==> src/rtl/clock_div_pkg.sv <==
// clock_div_pkg: shared defaults and config type for the multi-channel clock divider
package clock_div_pkg;
  localparam int DEFAULT_DIV_W = 26;
  localparam int unsigned DEFAULT_RESET_PERIOD = 49_999_999;
  localparam int unsigned DEFAULT_RESET_HIGH = 25_000_000;
  typedef struct packed {
    logic [DEFAULT_DIV_W-1:0] period;
    logic [DEFAULT_DIV_W-1:0] high;
  } div_cfg_t;
endpackage

==> src/rtl/clock_div_chan.sv <==
// clock_div_chan: one divider channel with shadowed period/high config applied at period boundaries
module clock_div_chan
  import clock_div_pkg::*;
#(
  parameter int DIV_W = DEFAULT_DIV_W,
  parameter int unsigned RESET_PERIOD = DEFAULT_RESET_PERIOD,
  parameter int unsigned RESET_HIGH = DEFAULT_RESET_HIGH
) (
  input  logic             clk_in,
  input  logic             rst_in,
  input  logic             en_in,
  input  logic             sync_in,
  input  logic [DIV_W-1:0] cfg_period_in,
  input  logic [DIV_W-1:0] cfg_high_in,
  input  logic             cfg_load_in,
  output logic             clk_out,
  output logic             tick_out,
  output logic             pending_out
);
  typedef struct packed {
    logic [DIV_W-1:0] period;
    logic [DIV_W-1:0] high;
  } cfg_t;
  localparam cfg_t RESET_CFG = '{period: DIV_W'(RESET_PERIOD), high: DIV_W'(RESET_HIGH)};
  cfg_t act, shadow, cfg, act_next;
  logic [DIV_W-1:0] count, count_inc;
  logic idle, restart;
  always_comb begin
    cfg = '{period: cfg_period_in, high: cfg_high_in};
    restart = en_in & (idle | sync_in | (count == act.period));
    // a load coinciding with a boundary bypasses the shadow entirely
    act_next = cfg_load_in ? cfg : pending_out ? shadow : act;
    count_inc = count + DIV_W'(1);
  end
  always_ff @(posedge clk_in or posedge rst_in) begin
    if (rst_in) begin
      count <= '0;
      idle <= 1'b1;
      pending_out <= 1'b0;
      act <= RESET_CFG;
      shadow <= RESET_CFG;
      clk_out <= 1'b0;
      tick_out <= 1'b0;
    end else if (!en_in) begin
      count <= '0;
      idle <= 1'b1;
      clk_out <= 1'b0;
      tick_out <= 1'b0;
      if (pending_out) act <= shadow;
      if (cfg_load_in) shadow <= cfg;
      pending_out <= cfg_load_in;
    end else if (restart) begin
      act <= act_next;
      shadow <= act_next;
      pending_out <= 1'b0;
      count <= '0;
      idle <= 1'b0;
      tick_out <= 1'b1;
      clk_out <= act_next.high != '0;
    end else begin
      count <= count_inc;
      tick_out <= 1'b0;
      clk_out <= count_inc < act.high;
      if (cfg_load_in) begin
        shadow <= cfg;
        pending_out <= 1'b1;
      end
    end
  end
endmodule

==> src/rtl/clock_div_multi.sv <==
// clock_div_multi: multi-channel runtime-programmable clock/strobe divider
// with glitch-free shadowed reconfiguration and a global re-phase sync.
module clock_div_multi
  import clock_div_pkg::*;
#(
  parameter int CHANNELS = 4,
  parameter int DIV_W = DEFAULT_DIV_W,
  parameter int unsigned RESET_PERIOD = DEFAULT_RESET_PERIOD,
  parameter int unsigned RESET_HIGH = DEFAULT_RESET_HIGH
) (
  input  logic                clk_in,
  input  logic                rst_in,
  input  logic [CHANNELS-1:0] en_in,
  input  logic                sync_in,
  input  logic [DIV_W-1:0]    cfg_period_in,
  input  logic [DIV_W-1:0]    cfg_high_in,
  input  logic [CHANNELS-1:0] cfg_load_in,
  output logic [CHANNELS-1:0] clk_out,
  output logic [CHANNELS-1:0] tick_out,
  output logic [CHANNELS-1:0] pending_out
);
  for (genvar i = 0; i < CHANNELS; i++) begin : g_chan
    clock_div_chan #(
      .DIV_W(DIV_W),
      .RESET_PERIOD(RESET_PERIOD),
      .RESET_HIGH(RESET_HIGH)
    ) u_chan (
      .clk_in(clk_in),
      .rst_in(rst_in),
      .en_in(en_in[i]),
      .sync_in(sync_in),
      .cfg_period_in(cfg_period_in),
      .cfg_high_in(cfg_high_in),
      .cfg_load_in(cfg_load_in[i]),
      .clk_out(clk_out[i]),
      .tick_out(tick_out[i]),
      .pending_out(pending_out[i])
    );
  end
endmodule

==> config.mk <==
export PLATFORM = ihp-sg13g2
export DESIGN_NAME = clock_div_multi
export DESIGN_NICKNAME = d
export VERILOG_FILES = /design/src/rtl/clock_div_pkg.sv /design/src/rtl/clock_div_chan.sv /design/src/rtl/clock_div_multi.sv
export SDC_FILE = /design/constraint.sdc
export NUM_CORES = 2
export LEC_CHECK = 0
export BUFFER_PORTS_ARGS = -buffer_cell sg13g2_buf_4
export CELL_PAD_IN_SITES_DETAIL_PLACEMENT = 1
export CELL_PAD_IN_SITES_GLOBAL_PLACEMENT = 2
export CORE_AREA = 22 22 439 442
export CTS_CLUSTER_DIAMETER = 30
export CTS_CLUSTER_SIZE = 7
export DETAILED_ROUTE_END_ITERATION = 8
export DIE_AREA = 0 0 461 464
export PLACE_DENSITY = 0.78
export SLEW_MARGIN = 20
export SYNTH_ARGS = -nofsm -noshare
export SYNTH_HDL_FRONTEND = slang
export SYNTH_SLANG_ARGS = --single-unit
==> constraint.sdc <==
create_clock -name clk_in -period 13.4 [get_ports clk_in]
set_input_delay 1.34 -clock clk_in [delete_from_list [all_inputs] [get_ports clk_in]]
set_output_delay 1.34 -clock clk_in [all_outputs]
set_load 0.03 [all_outputs]
Word-level counts from Yosys, hierarchy flattened
Cells that the tools add are included.
- logic and storage cells: 144
- register bits: 536
- bits of input ports: 63
- output and inout bits: 12
- add/sub/neg operators: 4
- reduce and logical (&&, ||, !) cells: 4
- magnitude comparators: 4
- bitwise logic cells: 12
- equal/unequal tests: 12
- mux-type cells: 72
- operators by type and width (operator ; count):
    $mux W52 ; 28
    $mux W26 ; 8
    $add A26 B1 Y26 const B ; 4
    $eq A26 B26 Y1 ; 4
    $lt A26 B26 Y1 ; 4
    $reduce_bool A26 Y1 ; 4
    $mux W1 ; 36
    $ne A3 B1 Y1 const B ; 4
    $ne A2 B1 Y1 const B ; 4
    $or A1 B1 Y1 ; 8
    $and A1 B1 Y1 ; 4

Depth between registers and ports, before layout
- word-level depth: 5
- depth in mapped cells: 15
- gate-level depth less buffers: 11

By module
A second synthesis with hierarchy kept.
- cells, all modules: 3868
- area, all modules: 60208.1 um^2
- by module, submodules not included (module ; sequential area each (um^2) ; area each (um^2) ; instances ; cells each):
    clock_div_chan (g_chan[2].u_chan ...) ; 6564.5 ; 15096.4 ; 2 ; 969
    clock_div_chan (g_chan[1].u_chan) ; 6564.5 ; 15094.6 ; 1 ; 969
    clock_div_chan (g_chan[0].u_chan) ; 6564.5 ; 14920.6 ; 1 ; 961

Least setup slack after synthesis
OpenSTA, ideal clock, no wires.
- path kind: input-to-reg
- from: in cfg_load_in[0]
- to: reg g_chan[0].u_chan.clk_out
- arrival: 2611 ps
- setup time: 122 ps
- cell stages on the path: 10
- path slack: 10668 ps
- data required time: 13278 ps
- path buffers: 2
- cell sequence: buf_1 -> buf_1 -> o21ai_1 -> nor4_1 -> nand4_1 -> nor4_1 -> a221oi_1 -> or3_2 -> nor3_1 -> nor3_2
- word-level cells in the longest chain between the ends: 4
- RTL lines (what ; RTL line ; RTL):
    start, declared ; clock_div_multi.sv:17 ; input logic [CHANNELS-1:0] cfg_load_in,
    $mux W52 ; clock_div_chan.sv:32 ; act_next = cfg_load_in ? cfg : pending_out ? shadow : act;
    $reduce_bool A26 Y1 ; clock_div_chan.sv:59 ; clk_out <= act_next.high != '0;
    $mux W1 ; clock_div_chan.sv:52 ; end else if (restart) begin
    $mux W1 ; clock_div_chan.sv:44 ; end else if (!en_in) begin
    end signal, assigned ; clock_div_chan.sv:63 ; clk_out <= count_inc < act.high;
    end, declared ; clock_div_chan.sv:16 ; output logic clk_out,
Every way passes these cells.
A chain may end at the register's enable or synchronous reset.

Final worst setup path
Ends and elaborated chain as after synthesis.

==> run_results.csv <==
group,metric,value,unit
logic_synthesis,synth_warnings,1,
critical_path,crit_path_end_kind,"register",
floorplan,num_rows,110,
logic_synthesis,synthesis.nets,4193,
layout,fin_area,0.07244,sq mm
sta,tightest_slew,0.6977,ns
sta,holdWs,0.2868,ns
placement,place_area,0.06008,sq mm
global_route,grt_pass1_wl,235.1,mm
logic_synthesis,syn_avg_cell_area,14.66,sq um
critical_path,worstRegToRegCells,14,
logic_synthesis,ys_seq_area_share,43.37,%
layout,post-route-util,41.81,%
pwr,p_seq_share,37.0,%
floorplan,fp.dieH,464,um
clocking,cts_post_setup_buffers_inserted,0,
floorplan,die_w,461,um
pwr,powerDensity,93.88,mW/mm^2
clocking,clk_latency,0.41,ns
drt,drt-wirelength-per-cell,35.46,um
sta,drv_fanout,1,
critical_path,regToRegSetupSlack,10.56,ns
drt,routed_via_density,6.645,
sta,setup_slack,10.18,ns
placement,gp_congestion,0.4789,
run_status,violations,"max-fanout violations",
placement,pre_cts_ws,9.828,ns
floorplan,io_pins,75,
floorplan,core,0.1732,sq mm
clocking,clock_path_buffers,4,
global_route,grt_use_total,9.403,%
run_status,status,"finished with violations",
clocking,postCtsHoldBufs,0,
global_route,antenna_found_initial,2,
logic_synthesis,synth_cell_type_count,36,
clocking,clkSinkCount,536,
layout,final-seq-area,0.02626,sq mm
clocking,cts_tree,"built",
placement,io_buffers,74,
logic_synthesis,synthesis.instances,4130,
global_route,grt_max_degree,17,
placement,post-dp-hpwl,115.1,mm
layout,drive_gt1_share,9.366,%
hold_path,holdPathStages,2,
drt,drc_errors,0,
sta,slew_violations,0,
sta,rsz0062_at_grt,"no",
drt,routed_wl,158.2,mm
clocking,cts_buffers,236,
pwr,p_comb_share,8.5,%
pwr,intPower,5.421,mW
critical_path,reg2reg_to,"g_chan[2].u_chan.shadow[0]$_DFF_PP0_",
placement,dp_cells,4079,
sta,max_freq,0.3102,GHz
global_route,grt-ovfl-total,0,
clocking,root_buffer,"buf_16",
hold_path,min_to,"g_chan[2].u_chan.shadow[18]$_DFF_PP1_",
sta,final_period_minus_worst_setup_slack,3.224,ns
logic_synthesis,ys_ff_latch,536,
sta,fin_worst_skew,0.01009,ns
critical_path,arrival,3.51,ns
clocking,cts.clk_slew.worst_paths,0.02,ns
layout,fin_nets,4380,
layout,n_antenna_cell,0,
drt,drtAntennaViolNets,0,
critical_path,start_kind,"primary input",
flow_run,maxCapViolCount,0,
global_route,grt_pass1_vias,30959,
critical_path,crit_type,"in2reg",
pwr,switching_share,20.19,%
drt,firstDrtPassIters,5,
layout,area_growth,19.63,%
layout,fillerInstances,11780,
sta,setup_viol,0,
hold_path,hold_path_class,"reg2reg",
clocking,ctsResizeCount,0,
sta,maxSlewHeadroom,72.17,%
hold_path,hp-start,"g_chan[2].u_chan.shadow[18]$_DFF_PP1_",
floorplan,initial_core_util,34.95,%
logic_synthesis,synth_area,0.06055,sq mm
pwr,power.switching,1.373,mW
layout,instances_no_fill,4463,
critical_path,worstReg2RegStart,"g_chan[2].u_chan.count[21]$_DFF_PP0_",
floorplan,dieArea,0.2139,sq mm
layout,multi_input_area,0.02871,sq mm
pwr,finalPower,6.801,mW
critical_path,critPathRequiredTime,13.69,ns
critical_path,crit_fanout,8,
drt,vias,29656,
pwr,leakagePower,6450,nW
pwr,ir_worst_vdd,1958,uV
clocking,cts.htree.levels,5,
sta,setup_tns,0,ns
sta,post-route-period-util,24.06,%
sta,hold_viol_final,0,
floorplan,n_tap_cell,0,
drt,drt_iter0_drc,1471,
pwr,clkPwrFrac,54.5,%
[logic make-up after synthesis]
family          synth area share, %
mux                           5.304
flops                         43.37
buf+inv                       9.218
compound gates                17.43
simple gates                  19.89
xor+xnor                      4.795
[Yosys cell counts, drive strengths merged]
| cell | number | area, sq um |
|---|---|---|
| a221oi | 118 | 1713 |
| nor2 | 402 | 2925 |
| nor2b | 43 | 390.1 |
| nor3 | 79 | 731.2 |
| buf | 542 | 4569 |
| a21o | 32 | 406.4 |
| mux2 | 177 | 3211 |
| a21oi | 282 | 2558 |
| or4 | 6 | 87.09 |
| inv | 185 | 1012 |
| xnor2 | 129 | 1872 |
| nor4 | 65 | 816.5 |
| nand2 | 446 | 3237 |
| and2 | 75 | 682.2 |
| nand2b | 135 | 1225 |
| nand4 | 55 | 598.8 |
| o21ai | 515 | 4672 |
| and4 | 20 | 290.3 |
| nand3b | 9 | 114.3 |
| a22oi | 111 | 1204 |
| xor2 | 71 | 1031 |
| dfrbpq | 536 | 26260 |
| nand3 | 65 | 589.7 |
| or3 | 6 | 78.02 |
| and3 | 11 | 139.7 |
| or2 | 15 | 136.1 |
[layer usage]
layer,GRT usage (%),routed length [um]
Metal2,22.09,80920
Metal3,15.88,73490
Metal4,0.2393,3734
Metal5,0,103
[worst max-delay path, cell delays in order]
cell and delay, ns:
buf_4 0.09, buf_1 0.19, buf_1 0.21, buf_1 0.18
buf_1 0.16, a21oi_1 0.06, a21oi_1 0.15, nand4_1 0.25
nor4_1 0.29, a221oi_1 0.19, or3_2 0.22, nor3_1 0.12
nor3_2 0.05
[flip-flops by register name, indices dropped and copies added (netlist names)]
signal	count
g_chan.u_chan.act	208
g_chan.u_chan.clk_out	4
g_chan.u_chan.count	104
g_chan.u_chan.idle	4
g_chan.u_chan.pending_out	4
g_chan.u_chan.shadow	208
g_chan.u_chan.tick_out	4
[power by group through the flow]
| stage | sequential, mW | combinational (mW) | clock [mW] |
|---|---|---|---|
| 6_report | 2.51 | 0.581 | 3.71 |
| 5_1_grt | 2.54 | 0.646 | 3.80 |
| 4_1_cts | 2.52 | 0.580 | 3.71 |
| 3_5_place_dp | 2.53 | 0.571 | 0 |
| 3_3_place_gp | 2.52 | 0.559 | 0 |
| 2_1_floorplan | 2.52 | 0.473 | 0 |
[cells in the final DEF, fill, tap and decap left out, drive strengths merged]
cell type  synthesis  routed
a22oi            111     111
nor2b             43      43
nand2b           135     135
nand3             65      65
buf              542     762
xor2              71      71
and3              11      11
nor2             402     402
a221oi           118     118
inv              185     298
a21oi            282     282
and2              75      75
mux2             177     177
nor4              65      65
nand4             55      55
or3                6       6
nor3              79      79
o21ai            515     515
dfrbpq           536     536
and4              20      20
xnor2            129     129
or4                6       6
nand2            446     446
a21o              32      32
nand3b             9       9
or2               15      15
[cell type report]
type                    count  area share [%]
multi-input cells        2867           39.64
clock buffers             271           16.07
inverters                 185           1.398
clock inverters           113          0.9869
flip-flops and latches    536           36.25
repair buffers            491           5.661
[worst max path at each step]
| stage | cells past startpoint | slack, ns | to | start |
|---|---|---|---|---|
| floorplan | 1 | 2.85 | g_chan[0].u_chan.act[0]$_DFFE_PP0P_ | rst_in |
| detailed placement | 13 | 9.83 | g_chan[0].u_chan.clk_out$_DFF_PP0_ | cfg_load_in[0] |
| global route | 13 | 10.08 | g_chan[0].u_chan.clk_out$_DFF_PP0_ | cfg_load_in[0] |
| finish | 13 | 10.18 | g_chan[0].u_chan.clk_out$_DFF_PP0_ | cfg_load_in[0] |
| CTS | 13 | 10.32 | g_chan[0].u_chan.clk_out$_DFF_PP0_ | cfg_load_in[0] |
| global placement | 13 | 9.90 | g_chan[0].u_chan.clk_out$_DFF_PP0_ | cfg_load_in[0] |
Note: power is estimated with default switching activity, not from simulation.
